**src/rtl/semiauto_planner.sv**
```systemverilog
// rtl/semiauto_planner.sv - semi-automatic drive planner: command queue feeding a crossroad turn FSM.
// Commands wait in a small FIFO and are consumed one per crossroad; turns and cooldowns are tick-timed.
module semiauto_planner #(
  parameter int DEPTH       = 4,
  parameter int CNT_W       = 11,
  parameter int TURN_TICKS  = 200,
  parameter int UTURN_TICKS = 400,
  parameter int COOL_TICKS  = 50
) (
  input  logic                     clk_20ms,
  input  logic                     rst,
  input  logic                     enable,
  input  logic [3:0]               detector,
  input  logic                     cmd_valid,
  input  logic [1:0]               cmd,
  input  logic                     flush,
  output logic [3:0]               moving_state,
  output logic [2:0]               fsm_state,
  output logic [$clog2(DEPTH):0]   q_count,
  output logic                     q_full,
  output logic                     q_empty,
  output logic                     cmd_drop
);

  localparam int AW = $clog2(DEPTH);

  typedef enum logic [2:0] {
    S_IDLE = 3'b000,
    S_FWD  = 3'b001,
    S_WAIT = 3'b010,
    S_TURN = 3'b011,
    S_COOL = 3'b100
  } state_t;

  localparam logic [3:0] MV_STOP  = 4'b0000;
  localparam logic [3:0] MV_FWD   = 4'b0001;
  localparam logic [3:0] MV_LEFT  = 4'b0100;
  localparam logic [3:0] MV_RIGHT = 4'b1000;

  localparam logic [CNT_W-1:0] TICK_MAX   = '1;
  localparam logic [CNT_W-1:0] TURN_LAST  = CNT_W'(TURN_TICKS - 1);
  localparam logic [CNT_W-1:0] UTURN_LAST = CNT_W'(UTURN_TICKS - 1);
  localparam logic [CNT_W-1:0] COOL_LAST  = CNT_W'(COOL_TICKS - 1);

  state_t           state_q, state_d;
  logic [3:0]       move_q, move_d;
  logic [CNT_W-1:0] tick_q, tick_d, tick_inc;
  logic             uturn_q, uturn_d;
  logic             cross_q;

  logic [1:0]       mem_q [DEPTH];
  logic [AW-1:0]    wr_ptr_q, rd_ptr_q;
  logic [AW:0]      count_q, count_d;
  logic             full_q, empty_q, drop_q, drop_d;
  logic             pop, push_ok, push_w, pop_w;
  logic [1:0]       head;

  assign head     = mem_q[rd_ptr_q];
  assign tick_inc = (tick_q == TICK_MAX) ? tick_q : tick_q + CNT_W'(1);

  // The FSM acts on the head it sees in WAIT; flush only suppresses the queue update.
  assign pop     = (state_q == S_WAIT) && enable && !empty_q;
  assign push_ok = cmd_valid && (!full_q || pop);
  assign push_w  = push_ok && !flush;
  assign pop_w   = pop && !flush;
  assign drop_d  = cmd_valid && !flush && full_q && !pop;

  always_comb begin
    count_d = count_q;
    if (flush) begin
      count_d = '0;
    end else begin
      case ({push_w, pop_w})
        2'b10:   count_d = count_q + (AW+1)'(1);
        2'b01:   count_d = count_q - (AW+1)'(1);
        default: count_d = count_q;
      endcase
    end
  end

  always_comb begin
    state_d = state_q;
    move_d  = move_q;
    tick_d  = '0;
    uturn_d = uturn_q;
    if (!enable) begin
      state_d = S_IDLE;
      move_d  = MV_STOP;
    end else begin
      case (state_q)
        S_IDLE: begin
          state_d = S_WAIT;
          move_d  = MV_STOP;
        end
        S_FWD: begin
          move_d = MV_FWD;
          if (cross_q) begin
            state_d = S_WAIT;
            move_d  = MV_STOP;
          end
        end
        S_WAIT: begin
          move_d = MV_STOP;
          if (!empty_q) begin
            case (head)
              2'b00: begin
                state_d = S_COOL;
                move_d  = MV_FWD;
              end
              2'b01: begin
                state_d = S_TURN;
                move_d  = MV_LEFT;
                uturn_d = 1'b0;
              end
              2'b10: begin
                state_d = S_TURN;
                move_d  = MV_RIGHT;
                uturn_d = 1'b0;
              end
              default: begin
                state_d = S_TURN;
                move_d  = MV_RIGHT;
                uturn_d = 1'b1;
              end
            endcase
          end
        end
        S_TURN: begin
          // Leaving a turn inserts one STOP cycle before the cooldown drives forward.
          if (tick_q >= (uturn_q ? UTURN_LAST : TURN_LAST)) begin
            state_d = S_COOL;
            move_d  = MV_STOP;
          end else begin
            tick_d = tick_inc;
          end
        end
        S_COOL: begin
          move_d = MV_FWD;
          if (tick_q >= COOL_LAST) begin
            state_d = S_FWD;
          end else begin
            tick_d = tick_inc;
          end
        end
        default: begin
          state_d = S_IDLE;
          move_d  = MV_STOP;
        end
      endcase
    end
  end

  always_ff @(posedge clk_20ms) begin
    if (rst) begin
      state_q  <= S_IDLE;
      move_q   <= MV_STOP;
      tick_q   <= '0;
      uturn_q  <= 1'b0;
      cross_q  <= 1'b0;
      wr_ptr_q <= '0;
      rd_ptr_q <= '0;
      count_q  <= '0;
      full_q   <= 1'b0;
      empty_q  <= 1'b1;
      drop_q   <= 1'b0;
    end else begin
      state_q <= state_d;
      move_q  <= move_d;
      tick_q  <= tick_d;
      uturn_q <= uturn_d;
      cross_q <= detector[0] | ~detector[1] | ~detector[2];
      count_q <= count_d;
      full_q  <= (count_d == (AW+1)'(DEPTH));
      empty_q <= (count_d == '0);
      drop_q  <= drop_d;
      if (flush) begin
        wr_ptr_q <= '0;
        rd_ptr_q <= '0;
      end else begin
        if (push_w) wr_ptr_q <= wr_ptr_q + AW'(1);
        if (pop_w)  rd_ptr_q <= rd_ptr_q + AW'(1);
      end
    end
  end

  always_ff @(posedge clk_20ms) begin
    if (!rst && push_w) mem_q[wr_ptr_q] <= cmd;
  end

  assign moving_state = move_q;
  assign fsm_state    = state_q;
  assign q_count      = count_q;
  assign q_full       = full_q;
  assign q_empty      = empty_q;
  assign cmd_drop     = drop_q;

endmodule

```
**config.mk**
```make
export PLATFORM = ihp-sg13g2
export DESIGN_NAME = semiauto_planner
export DESIGN_NICKNAME = d
export VERILOG_FILES = /design/src/rtl/semiauto_planner.sv
export SDC_FILE = /design/constraint.sdc
export NUM_CORES = 1
export LEC_CHECK = 0
export ABC_CLOCK_PERIOD_IN_PS = 1400
export BUFFER_PORTS_ARGS = -buffer_cell sg13g2_buf_2
export CORE_MARGIN = 20
export CORE_UTILIZATION = 40
export DETAILED_ROUTE_END_ITERATION = 7
export RECOVER_POWER = 25
export SLEW_MARGIN = 20
export SYNTH_ARGS = -nofsm -noshare
export SYNTH_HDL_FRONTEND = slang
export SYNTH_SLANG_ARGS = --single-unit
export TNS_END_PERCENT = 5
```
**constraint.sdc**
```tcl
create_clock -name clk_20ms -period 1.4 [get_ports clk_20ms]
set_clock_uncertainty 0.1 [all_clocks]
set_input_delay 0.14 -clock clk_20ms [delete_from_list [all_inputs] [get_ports clk_20ms]]
set_output_delay 0.14 -clock clk_20ms [all_outputs]
set_load 0.02 [all_outputs]
```
; Word level (Yosys, flattened, before mapping)
; Memory sizes are Yosys's and may differ from the RTL's. A register that Yosys moved wholly into a read port is not among the register bits.
; Cells that the tools add are included.
[op_classes]
n_reduce_logical = 23
n_eq_ne = 14
magnitude_cmp = 2
n_bitwise = 7
muxes = 23
n_addsub = 5
[op_table]
columns = cell, n
row1 = two-way mux 11 bit, 3
row2 = case mux 11 bit (2 select lines), 1
row3 = two-way mux 3 bit, 6
row4 = case mux 4 bit (4 select lines), 1
row5 = case mux 3 bit (5 select lines), 1
row6 = "adder 11 x 1 -> 11 bit, second input constant", 1
row7 = "== test 11 bit, second input constant", 1
row8 = "greater-or-equal comparator 11 x 6 -> 1 bit, second input constant", 1
row9 = greater-or-equal comparator 11 x 9 -> 1 bit, 1
row10 = logical AND 1 bit, 9
row11 = two-way mux 9 bit, 1
row12 = two-way mux 4 bit, 2
row13 = "!= test 2 bit, second input constant", 4
row14 = case mux 4 bit (2 select lines), 1
row15 = AND reduction 4 bit, 2
row16 = "== test 3 x 2 -> 1 bit, second input constant", 2
row17 = "== test 3 bit, second input constant", 2
row18 = logical NOT 3 bit, 2
row19 = case mux 3 bit (2 select lines), 1
row20 = OR reduction 2 bit, 3
row21 = logical NOT 1 bit, 5
row22 = inverter 1 bit, 5
row23 = "adder 2 x 1 -> 2 bit, second input constant", 2
row24 = "== test 2 x 1 -> 1 bit, second input constant", 2
row25 = other kinds (10), 15
[totals]
memories = 1
wordCells = 86
output_inout_bits = 13
ff_bits = 30
ram_bits = 8
input_bits = 11
[mem_list]
columns = name, depth, width, read_ports, rd_ports_with_merged_regs, wr, line
row1 = mem_q, 4, 2, 1, 1, 1, 51  ; logic [1:0] mem_q [DEPTH];

; Depth between registers and ports, before layout
; Gate-level depths: netlist (run 1).
[depth]
depth_word = 10
ltp_mapped = 7
mapped_depth_nobuf = 6

; Worst setup path before layout (run 1)
; Ideal clock, no wire load.
[synth_path]
path_type = register to register
startpoint = register state_q[1], in the netlist fsm_state[1]
endpoint = memory mem_q[3][0]
arrival_ns = 1.197
setup_slack_ns = -0.019
period_less_slack_ns = 1.419
path_stages_with_launch = 7
path_buffers = 0
setup_time_ns = 0.122
required_time_ns = 1.178
path_cell_list = dfrbpq_1 nor2b_2 nand3_1 a21o_1 nor2_2 and3_1 mux2_1
[synth_via]
elab_chain_cells = 9
[synth_rtl]
columns = element, line
row1 = start: declaration, 45  ; state_t state_q, state_d;
row2 = start signal: assignment, 167  ; state_q <= state_d;
row3 = == test 3 x 2 -> 1 bit, 62  ; assign pop = (state_q == S_WAIT) && enable && !empty_q;
row4 = logical AND 1 bit (2 in a row), 62
row5 = logical OR 1 bit, 63  ; assign push_ok = cmd_valid && (!full_q || pop);
row6 = logical AND 1 bit, 63
row7 = logical AND 1 bit, 64  ; assign push_w = push_ok && !flush;
row8 = logical AND 1 bit, 187  ; if (!rst && push_w) mem_q[wr_ptr_q] <= cmd;
row9 = two-way mux 1 bit, 187
row10 = two-way mux 1 bit (implied by the code), 187
row11 = end: declaration, 51
; No other way between the ends.

; Final worst setup path (run 1)
[layout_path]
startpoint = register state_q[1], in the netlist fsm_state[1]
endpoint = register full_q, in the netlist q_full
[layout_via]
elab_chain_cells = 10
word_cells_on_any_way = 12
classes_between = 4 x eq/ne / 2 x mux / 6 x reduce/logical
[layout_rtl]
columns = element, line
row1 = == test 3 x 2 -> 1 bit *, 62
row2 = logical AND 1 bit * (2 in a row), 62
row3 = logical OR 1 bit, 63
row4 = logical AND 1 bit, 63
row5 = logical AND 1 bit, 64
row6 = == test 2 x 1 -> 1 bit or == test 2 bit (tied branches), 73  ; case ({push_w, pop_w})
row7 = case mux 3 bit (2 select lines) *, 73
row8 = two-way mux 3 bit *, 70  ; if (flush) begin
row9 = == test 3 bit *, 173  ; full_q <= (count_d == (AW+1)'(DEPTH));
row10 = end signal: assignment, 173
row11 = end: declaration, 54  ; logic full_q, empty_q, drop_q, drop_d;
; Mark *: on every way between the ends. The rest lies on a longest branch, timed or not.
; A chain may end at the register's enable or synchronous reset.

==> results.tsv, run 1 <==
stage	metric	value	unit
clocking	Inserted Clock Buffers	9	
setup_path	Req. time, crit path	1.40	ns
pwr	Pleak	0.254	µW
sta	Final min period	1.30	ns
floorplanning	Core Box Area	0.00805	mm²
floorplanning	Chip Height	133	µm
layout	Fill cells	476	
setup_path	Critical Path End Type	flop	
yosys	largest area contributor in the netlist	dfrbpq_1	
setup_path	CP Class	flop to flop	
place	DP HPWL	4.09	mm
place	Placement Setup Slack	0.0590	ns
clocking	TritonCTS clock tree	done	
place	IO buf count	21	
sta	max-fanout violation count	0	
yosys	synthesized area per cell	17.8	µm²
min_path	Hold Startpoint	rst	
sta	period utilization	0.931	
clocking	CTS clk-pin slew, worst paths	0.05	ns
floorplanning	Ports	24	
sta	Final Hold Slack	0.0116	ns
floorplanning	DIE WIDTH	133	µm
global_route	total gr overflow	0	
status	outcome	finished clean	
drt	1st-iter DRT viols	87	
pwr	VDD IR max	3300	µV
place	Placed Instance Area	0.00397	mm²
sta	Worst Max-Slew Pin Slew	0.196	ns
sta	Slew HR	0.922	
yosys	post-synth cell types	35	
floorplanning	Starting Density	0.430	
setup_path	Setup crit start	fsm_state[1]$_SDFFE_PP0P_	
sta	Max Fclk	0.767	GHz
layout	fraction of layout cells with a size suffix above 1	0.146	
yosys	Syn. warnings	1	
layout	final core area utilization	0.524	
setup_path	Reg-to-Reg Start	fsm_state[1]$_SDFFE_PP0P_	
layout	Layout area overhead	21.9	%
sta	# setup viols final	0	
yosys	post-synthesis sequential area ratio	0.524	
pwr	Cell Pwr Density	510	mW/mm²
drt	WL/cell	19.0	µm
yosys	Synth Cell Area	0.00346	mm²
global_route	vias in the first global route	1497	
clocking	Skew-Pair Late Insertion Delay	0.23	ns
drt	First-pass DRT Iterations	4	
global_route	total track usage	0.0452	
clocking	Clock Path Buffers	2	
pwr	Clk pwr share	0.241	
floorplanning	Tapcell Cnt	0	
clocking	clk sinks	37	
sta	count of final max-slew check failures	0	
yosys	flops & latches, synth	37	
pwr	Sw Share	0.159	
setup_path	WP data arrival	1.31	ns
yosys	Synth top cells by count	dfrbpq_1, nor2_1, a21oi_1	
yosys	most common cell in the netlist	dfrbpq_1	
drt	number of vias per cell	5.27	
setup_path	startpoint types	flop	
global_route	pin count of the biggest net entering global routing	9	
pwr	Power Internal	1810	µW
global_route	global-route wire length before repair	8.71	mm
drt	WL final	5.35	mm
drt	total number of vias	1481	
layout	Ant. Diodes	0	
min_path	Hold Path Class	input pin to flop	
yosys	top_reg_cell synth	dfrbpq_1	
clocking	Root Buffer	buf_4	
yosys	largest cells by area after synthesis	dfrbpq_1, a21oi_1, mux2_1, nor2_1, xor2_1	
yosys	Mapped Cells	194	
pwr	net switching power	343	µW
place	RD Place Congestion	0.483	
setup_path	critical path fanouts, max	5	
sta	unrepaired setup endpoints after global routing	yes	
drt	DRC violation count after routing	0	
layout	fin nets	287	
global_route	initial antenna violation count	0	
flow_run	max cap viols	0	
layout	Seq. cell area	0.00182	mm²
layout	Final Cell Area	0.00422	mm²
pwr	Seq pwr share	0.687	
yosys	Yosys top cell area share	0.524	
sta	setup ws final	0.0963	ns
drt	Final ANT Viol Nets	0	
floorplanning	Cell Rows	23	
clocking	H-tree depth	3	
pwr	Gate power share	0.073	
layout	multi-input combinational cell area	0.00158	mm²
floorplanning	Total Die Area	0.0177	mm²
sta	final hold violation count	0	
-- metal layers --
metal	GRT usage	wire [µm]	part of all wire
Metal5	0	0	0
Metal4	0	100	0.019
Metal3	0.0685	2260	0.42
Metal2	0.119	2990	0.56
-- worst max-delay path, stage by stage, from the launching register on --
cell,delay (ns)
dfrbpq_2,0.20
nor2b_2,0.15
nand3_1,0.12
buf_2,0.13
nor3_2,0.16
a21oi_1,0.11
xor2_1,0.12
nor3_1,0.09
-- per-stage QoR --
stage | TNS [ns] | std cells | power [µW]
after CTS | 0 | 276 | 2170
after floorplan | 0 | 230 | 1600
after global placement | 0 | 258 | 1640
after global routing | -0.0181 | 281 | 2240
final | 0 | 281 | 2150
after detailed placement | 0 | 258 | 1640
-- worst paths after layout --
check	end	slack, ns	cells past startpoint
worst max-delay path	q_full$_SDFF_PP0_	0.1	7
worst min-delay path	uturn_q$_SDFFE_PP0P_	0.01	2
worst max register to register	q_full$_SDFF_PP0_	0.1	7
worst min register to register	moving_state[0]$_SDFFE_PP0P_	0.21	2
-- what timing repair did --
item	4_1_cts	5_1_grt
resized for setup	0	4
hold buffers	2	0
endpoints found under the setup margin	0	8
hold endpoints to repair	1	0
setup buffers	0	5
-- state kept, by name, indices dropped and copies added (netlist names), named ones only --
| signal | flops |
|---|---|
| cross_q | 1 |
| wr_ptr_q | 2 |
| uturn_q | 1 |
| q_full | 1 |
| fsm_state | 3 |
| q_count | 3 |
| q_empty | 1 |
| cmd_drop | 1 |
| mem_q | 8 |
| tick_q | 9 |
| rd_ptr_q | 2 |
| moving_state | 3 |
-- placed cells by master, fill, tap and decap left out --
| cell | n |
|---|---|
| tiehi | 37 |
| dfrbpq_1 | 35 |
| buf_1 | 22 |
| nor2_1 | 19 |
| buf_2 | 19 |
| a21oi_1 | 18 |
| inv_1 | 10 |
| o21ai_1 | 9 |
| buf_4 | 9 |
| nor2b_1 | 8 |
| nand2b_1 | 8 |
| xor2_1 | 8 |
| mux2_1 | 8 |
| nand2_1 | 7 |
| xnor2_1 | 7 |
| or2_1 | 6 |
| nand3_1 | 6 |
| and2_1 | 6 |
| nor3_1 | 5 |
| nand4_1 | 4 |
| nand3b_1 | 3 |
| nand2_2 | 2 |
| a22oi_1 | 2 |
| nor4_2 | 2 |
| nor4_1 | 2 |
| mux4_1 | 2 |
| and3_1 | 2 |
| nor3_2 | 2 |
| dfrbpq_2 | 2 |
| dlygate4sd3_1 | 2 |
| nor2b_2 | 1 |
| a21oi_2 | 1 |
| or2_2 | 1 |
| a221oi_1 | 1 |
| or3_1 | 1 |
| a21o_1 | 1 |
| nor2_2 | 1 |
| nand2b_2 | 1 |
| tielo | 1 |
-- power by group through the flow --
| stage | clock, µW | combinational [µW] | sequential, µW |
|---|---|---|---|
| finish | 519 | 156 | 1480 |
| global route | 588 | 174 | 1480 |
| CTS | 540 | 151 | 1480 |
| detailed placement | 0 | 147 | 1500 |
| global placement | 0 | 146 | 1500 |
| floorplan | 0 | 97.2 | 1500 |
-- cell families after synthesis --
logic type,Yosys count,synth area share
AND/OR/NAND/NOR,87,0.237
flip-flops,37,0.524
AO/OA/AOI/OAI,32,0.0891
XOR/XNOR,15,0.0629
buffers and inverters,11,0.0194
multiplexers,10,0.0639
other,2,0.00419
-- cell type report --
class / instances / share of cell area
Sequential cell: 37 / 0.430
Timing Repair Buffer: 39 / 0.0795
Clock buffer: 13 / 0.0378
Clock inverter: 3 / 0.00387
Multi-Input combinational cell: 144 / 0.374
Inverter: 7 / 0.00903
Tie cell: 38 / 0.0653
(Power assumes the default switching activity.)
==> run 2, diff against run 1 <==
==> config.mk (replaced) <==
export PLATFORM = ihp-sg13g2
export DESIGN_NAME = semiauto_planner
export DESIGN_NICKNAME = d
export VERILOG_FILES = /design/src/rtl/semiauto_planner.sv
export SDC_FILE = /design/constraint.sdc
export NUM_CORES = 1
export LEC_CHECK = 0
export ABC_CLOCK_PERIOD_IN_PS = 1250
export CORE_MARGIN = 20
export CORE_UTILIZATION = 40
export DETAILED_ROUTE_END_ITERATION = 7
export DONT_BUFFER_PORTS = 1
export RECOVER_POWER = 25
export SLEW_MARGIN = 20
export SYNTH_ARGS = -nofsm -noshare
export SYNTH_HDL_FRONTEND = slang
export SYNTH_SLANG_ARGS = --single-unit
export TNS_END_PERCENT = 10
==> constraint.sdc (replaced) <==
create_clock -name clk_20ms -period 1.25 [get_ports clk_20ms]
set_clock_uncertainty 0.1 [all_clocks]
set_input_delay 0.125 -clock clk_20ms [delete_from_list [all_inputs] [get_ports clk_20ms]]
set_output_delay 0.125 -clock clk_20ms [all_outputs]
set_load 0.02 [all_outputs]
==> run 2 against run 1 <==
The run now ends with negative setup slack unresolved. Global-route usage up 0.30 points. Combinational power rose by 20%. Sequential cell count unchanged.
==> results.tsv, run 2 (synthesis gave the netlist of run 1 again) <==
stage	metric	value	unit
status	outcome	complete, but fails checks	
status	failing checks	negative setup slack	
setup_path	Critical Path Sink	mem_q[3][1]$_DFFE_PP_	
setup_path	reg2reg end	mem_q[3][1]$_DFFE_PP_	
floorplanning	Total Die Area	0.0177	mm²
layout	Finished Layout Cells	282	
min_path	Hold Path Class	input pin to flop	
place	RD Place Congestion	0.490	
pwr	Clk pwr share	0.243	
global_route	total track usage	0.0482	
clocking	Clock Path Buffers	2	
sta	Final Hold Slack	0.0173	ns
floorplanning	DIE WIDTH	133	µm
global_route	Metal2 Use GR	0.136	
setup_path	CP Class	flop to flop	
pwr	Power Internal	2040	µW
drt	WL final	5.74	mm
sta	final hold violation count	0	
floorplanning	Tapcell Cnt	0	
sta	count of final max-slew check failures	0	
place	IO buf count	0	
clocking	CTS clk-pin slew, worst paths	0.04	ns
global_route	global-route wire length before repair	9.27	mm
sta	period utilization	1.01	
layout	Most flops, register	tick_q	
drt	WL/cell	20.3	µm
setup_path	path depth of the worst reg2reg path	6	
global_route	busiest metal layer after global routing	Metal2	
place	DP HPWL	4.28	mm
global_route	Metal4 GRT Util	0	
pwr	Gate power share	0.077	
layout	most frequent cells in the layout	tiehi, dfrbpq_1, buf_1	
clocking	TritonCTS clock tree	done	
setup_path	Setup crit start	fsm_state[1]$_SDFFE_PP0P_	
floorplanning	Ports	24	
setup_path	Critical Path End Type	flop	
setup_path	Reg-to-Reg Start	fsm_state[1]$_SDFFE_PP0P_	
place	dpl cells	256	
clocking	Skew-Pair Late Insertion Delay	0.23	ns
setup_path	R2R setup slack	-0.02	ns
clocking	Inserted Clock Buffers	9	
floorplanning	Core Box Area	0.00805	mm²
layout	Ant. Diodes	0	
clocking	H-tree depth	3	
setup_path	startpoint types	flop	
layout	Layout area overhead	24.6	%
sta	unrepaired setup endpoints after global routing	yes	
layout	fraction of layout cells with a size suffix above 1	0.131	
layout	max reg flops	9	
floorplanning	Chip Height	133	µm
sta	setup ws final	-0.0152	ns
pwr	net switching power	397	µW
sta	Max Fclk	0.790	GHz
global_route	total gr overflow	0	
pwr	Seq pwr share	0.680	
global_route	initial antenna violation count	0	
clocking	clk sinks	37	
drt	DRC violation count after routing	0	
setup_path	WP data arrival	1.28	ns
floorplanning	Cell Rows	23	
sta	max-fanout violation count	0	
global_route	routing usage on Metal3	0.0661	
floorplanning	Starting Density	0.430	
pwr	Pleak	0.252	µW
pwr	Sw Share	0.163	
layout	final core area utilization	0.536	
drt	First-pass DRT Iterations	4	
drt	1st-iter DRT viols	115	
sta	# setup viols final	3	
pwr	VDD IR max	3550	µV
global_route	vias in the first global route	1525	
pwr	Cell Pwr Density	565	mW/mm²
drt	number of vias per cell	5.33	
setup_path	Req. time, crit path	1.26	ns
setup_path	critical path fanouts, max	5	
clocking	Root Buffer	buf_4	
sta	Final min period	1.27	ns
layout	leading cell type in the layout, fill and taps excluded	tiehi	
layout	Final Cell Area	0.00431	mm²
drt	total number of vias	1502	
place	Placed Instance Area	0.00392	mm²
drt	Final ANT Viol Nets	0	
global_route	pin count of the biggest net entering global routing	9	
sta	Worst Max-Slew Pin Slew	0.193	ns
sta	Slew HR	0.923	
layout	Largest regs	tick_q (9), mem_q (8)	
flow_run	max cap viols	0	
layout	fin nets	288	
## run 2: power groups by stage
stage               clock (µW)  combinational, µW  sequential [µW]
finish                     593                187             1660
global route               665                208             1660
CTS                        612                176             1660
detailed placement           0                154             1680
global placement             0                153             1680
floorplan                    0                109             1680
## run 2: final cells by class
| cell class | instances | area (µm²) |
|---|---|---|
| Sequential cell | 37 | 1820 |
| Clock buffer | 13 | 160 |
| Inverter | 7 | 38.1 |
| Multi-Input combinational cell | 144 | 1620 |
| Tie cell | 38 | 276 |
| Timing Repair Buffer | 40 | 390 |
| Clock inverter | 3 | 16.3 |
| Fill cell | 457 | 3740 |
## run 2: per-stage QoR
| step | TNS [ns] | setup WS [ns] | power [µW] |
|---|---|---|---|
| detailed placement | -0.0247 | -0.0247 | 1830 |
| CTS | -0.00658 | -0.00658 | 2450 |
| floorplan | -0.857 | -0.0831 | 1790 |
| global route | -1.13 | -0.0885 | 2530 |
| global placement | 0 | 0.0170 | 1830 |
| finish | -0.0272 | -0.0152 | 2440 |
## run 2: worst min path at each step
stage                         start               endpoint  slack, ns  cells after the start
after floorplan                 rst     cross_q$_SDFF_PP0_       0.08                      1
after global placement          rst     cross_q$_SDFF_PP0_       0.08                      1
after detailed placement        rst   uturn_q$_SDFFE_PP0P_       0.09                      1
after CTS                    cmd[1]  mem_q[1][1]$_DFFE_PP_      -0.08                      1
after global routing      cmd_valid  q_count[0]$_SDFF_PP0_      0.004                      4
final                         flush     q_empty$_SDFF_PP1_       0.02                      3
## run 2: metal layers
metal / routed length (µm) / part of all wire / vias up
Metal1: - / - / 832
Metal2: 3380 / 0.59 / 650
Metal3: 2230 / 0.39 / 20
Metal4: 124 / 0.022 / 0
Metal5: 0 / 0 / -
## run 2: critical path, cell delays in order (launching register included)
cell	delay, ns
dfrbpq_2	0.20
nor2b_2	0.16
nand3_1	0.12
a21o_1	0.16
nor2_2	0.08
and3_1	0.16
mux2_1	0.17
## run 2: what timing repair did
action / CTS / global route
setup buffers: 1 / 0
endpoints found under the setup margin: 10 / 26
hold buffers: 8 / 1
pin swaps: 0 / 4
gates cloned: 0 / 0
resized for setup: 3 / 12
hold endpoints to repair: 15 / 4
==> run 3, diff against run 2 <==
--- a/config.mk
+++ b/config.mk
@@ -8,6 +8,7 @@
 export ABC_CLOCK_PERIOD_IN_PS = 1250
 export CORE_MARGIN = 20
 export CORE_UTILIZATION = 40
+export CTS_BUF_LIST = sg13g2_buf_4
 export DETAILED_ROUTE_END_ITERATION = 7
 export DONT_BUFFER_PORTS = 1
 export RECOVER_POWER = 25
==> run 3 against run 2 <==
The run still ends with negative setup slack unresolved. Total power decreased by 1.0%. Non-clock buffer count unchanged. Via count increased by 0.13%. Critical path depth unchanged. Die area unchanged. Sequential cell count unchanged. Routed wire length decreased by 0.21%. Cell area decreased by 0.17%. Combinational power about the same. Setup slack about the same. Register-to-register slack about the same. Largest cell class unchanged. Highest routed layer unchanged.
==> results.tsv, run 3 (synthesis gave the netlist of run 1 again) <==
stage	metric	value	unit
clocking	CTS clk-pin slew, worst paths	0.05	ns
min_path	Min-Delay Endpoint	q_empty$_SDFF_PP1_	
place	DP HPWL	4.28	mm
layout	Layout area overhead	24.4	%
clocking	Clock Path Buffers	2	
clocking	clk sinks	37	
setup_path	R2R setup slack	-0.01	ns
status	failing checks	negative setup slack	
global_route	global-route wire length before repair	9.27	mm
global_route	busiest metal layer after global routing	Metal2	
floorplanning	Tapcell Cnt	0	
min_path	Hold Crit Depth	3	
sta	unrepaired setup endpoints after global routing	yes	
setup_path	reg2reg end	mem_q[3][1]$_DFFE_PP_	
global_route	total track usage	0.0483	
sta	setup ws final	-0.0148	ns
place	IO buf count	0	
drt	First-pass DRT Iterations	4	
layout	Fill cells	458	
pwr	VDD IR max	3580	µV
floorplanning	Starting Density	0.430	
clocking	TritonCTS clock tree	done	
layout	fin nets	288	
floorplanning	DIE WIDTH	133	µm
flow_run	max cap viols	0	
layout	fraction of layout cells with a size suffix above 1	0.135	
setup_path	Critical Path End Type	flop	
clocking	Root Buffer	buf_4	
clocking	Skew-Pair Late Insertion Delay	0.23	ns
layout	Largest regs	tick_q (9), mem_q (8)	
drt	total number of vias	1504	
setup_path	Reg-to-Reg Start	fsm_state[1]$_SDFFE_PP0P_	
sta	Final min period	1.26	ns
global_route	vias in the first global route	1529	
clocking	Inserted Clock Buffers	9	
global_route	Metal2 Use GR	0.136	
drt	1st-iter DRT viols	112	
global_route	initial antenna violation count	0	
layout	Ant. Diodes	0	
setup_path	path depth of the worst reg2reg path	6	
setup_path	startpoint types	flop	
global_route	pin count of the biggest net entering global routing	9	
sta	period utilization	1.01	
drt	Final ANT Viol Nets	0	
global_route	routing usage on Metal3	0.0663	
global_route	total gr overflow	0	
drt	DRC violation count after routing	0	
place	RD Place Congestion	0.490	
sta	Worst Max-Slew Pin Slew	0.197	ns
drt	WL final	5.73	mm
sta	Max Fclk	0.791	GHz
drt	number of vias per cell	5.33	
min_path	Hold Startpoint	flush	
setup_path	critical path's largest stage delay	0.20	ns
pwr	Pleak	0.252	µW
global_route	Metal4 GRT Util	0	
floorplanning	Cell Rows	23	
setup_path	WP data arrival	1.27	ns
floorplanning	Chip Height	133	µm
sta	Slew HR	0.921	
sta	# setup viols final	3	
pwr	Cell Pwr Density	560	mW/mm²
drt	WL/cell	20.3	µm
floorplanning	Total Die Area	0.0177	mm²
layout	Most flops, register	tick_q	
layout	most frequent cells in the layout	tiehi, dfrbpq_1, buf_1	
floorplanning	Core Box Area	0.00805	mm²
clocking	H-tree depth	3	
min_path	Hold Path Class	input pin to flop	
layout	leading cell type in the layout, fill and taps excluded	tiehi	
setup_path	Req. time, crit path	1.26	ns
sta	max-fanout violation count	0	
setup_path	crit-path cells	nor2b_2 > nand3_1 > a21o_1 > nor2_2 > and3_1 > mux2_1	
setup_path	critical path fanouts, max	5	
pwr	Total Power	2410	µW
setup_path	CP Class	flop to flop	
layout	max reg flops	9	
status	outcome	complete, but fails checks	
floorplanning	Ports	24	
sta	final hold violation count	0	
setup_path	slowest stage cell, crit path	dfrbpq_2	
sta	count of final max-slew check failures	0	
sta	Final Hold Slack	0.0171	ns
[run 3: changes by cell type in the layout (fill, tap and decap cells not counted), sizes merged]
cell / before / now
buf: 44 / 40
inv: 10 / 14
[run 3: critical path, delay by kind of cell, from the launching register on]
| kind | cells | cell delay, ns |
|---|---|---|
| and+or+nand+nor | 4 | 0.52 |
| DFF | 1 | 0.20 |
| AOI/OAI and AO/OA | 1 | 0.16 |
| muxes | 1 | 0.17 |
[run 3: layer usage]
metal   vias to the layer above  wire, µm
Metal1                      833         -
Metal5                        -         0
Metal4                        0       129
Metal3                       22      2220
Metal2                      649      3380
[run 3: layout make-up]
| class | instances | area, µm² | share of cell area |
|---|---|---|---|
| multi-input combinational | 144 | 1610 | 0.375 |
| clock inverter | 7 | 38.1 | 0.00885 |
| tie | 38 | 276 | 0.0640 |
| inverter | 7 | 38.1 | 0.00885 |
| clock buffer | 9 | 131 | 0.0303 |
| sequential | 37 | 1820 | 0.422 |
| timing repair buffer | 40 | 390 | 0.0906 |
[run 3: worst max path at each step]
stage	start	end	slack [ns]	depth (start not counted)
after floorplan	fsm_state[1]$_SDFFE_PP0P_	mem_q[3][0]$_DFFE_PP_	-0.08	6
after global placement	fsm_state[0]$_SDFFE_PP0P_	tick_q[0]$_SDFF_PP0_	0.02	7
after detailed placement	fsm_state[1]$_SDFFE_PP0P_	q_full$_SDFF_PP0_	-0.02	7
after CTS	fsm_state[1]$_SDFFE_PP0P_	mem_q[3][1]$_DFFE_PP_	-0.007	6
after global routing	fsm_state[0]$_SDFFE_PP0P_	tick_q[2]$_SDFF_PP0_	-0.09	7
final	fsm_state[1]$_SDFFE_PP0P_	mem_q[3][1]$_DFFE_PP_	-0.01	6
[run 3: metrics by stage]
step	cell area, µm²	utilization	TNS (ns)	setup WS (ns)	instances
detailed placement	3920	0.487	-0.0247	-0.0247	256
floorplan	3720	-	-0.857	-0.0831	230
CTS	4250	0.527	-0.00658	-0.00658	281
global placement	3920	0.487	0	0.0170	256
finish	4310	0.535	-0.0271	-0.0148	282
global route	4310	0.535	-1.09	-0.0891	282
[run 3: power breakdown]
| part | switching (µW) | internal (µW) |
|---|---|---|
| clock network | 288 | 281 |
| registers | 15.5 | 1640 |
| logic | 95.2 | 91.6 |
[run 3: repair_timing]
| action | CTS | global route |
|---|---|---|
| endpoints found under the setup margin | 10 | 26 |
| hold buffers | 8 | 1 |
| pin swaps | 0 | 4 |
| endpoints found under the hold margin | 15 | 4 |
| setup buffers | 1 | 0 |
| resized for setup | 3 | 13 |
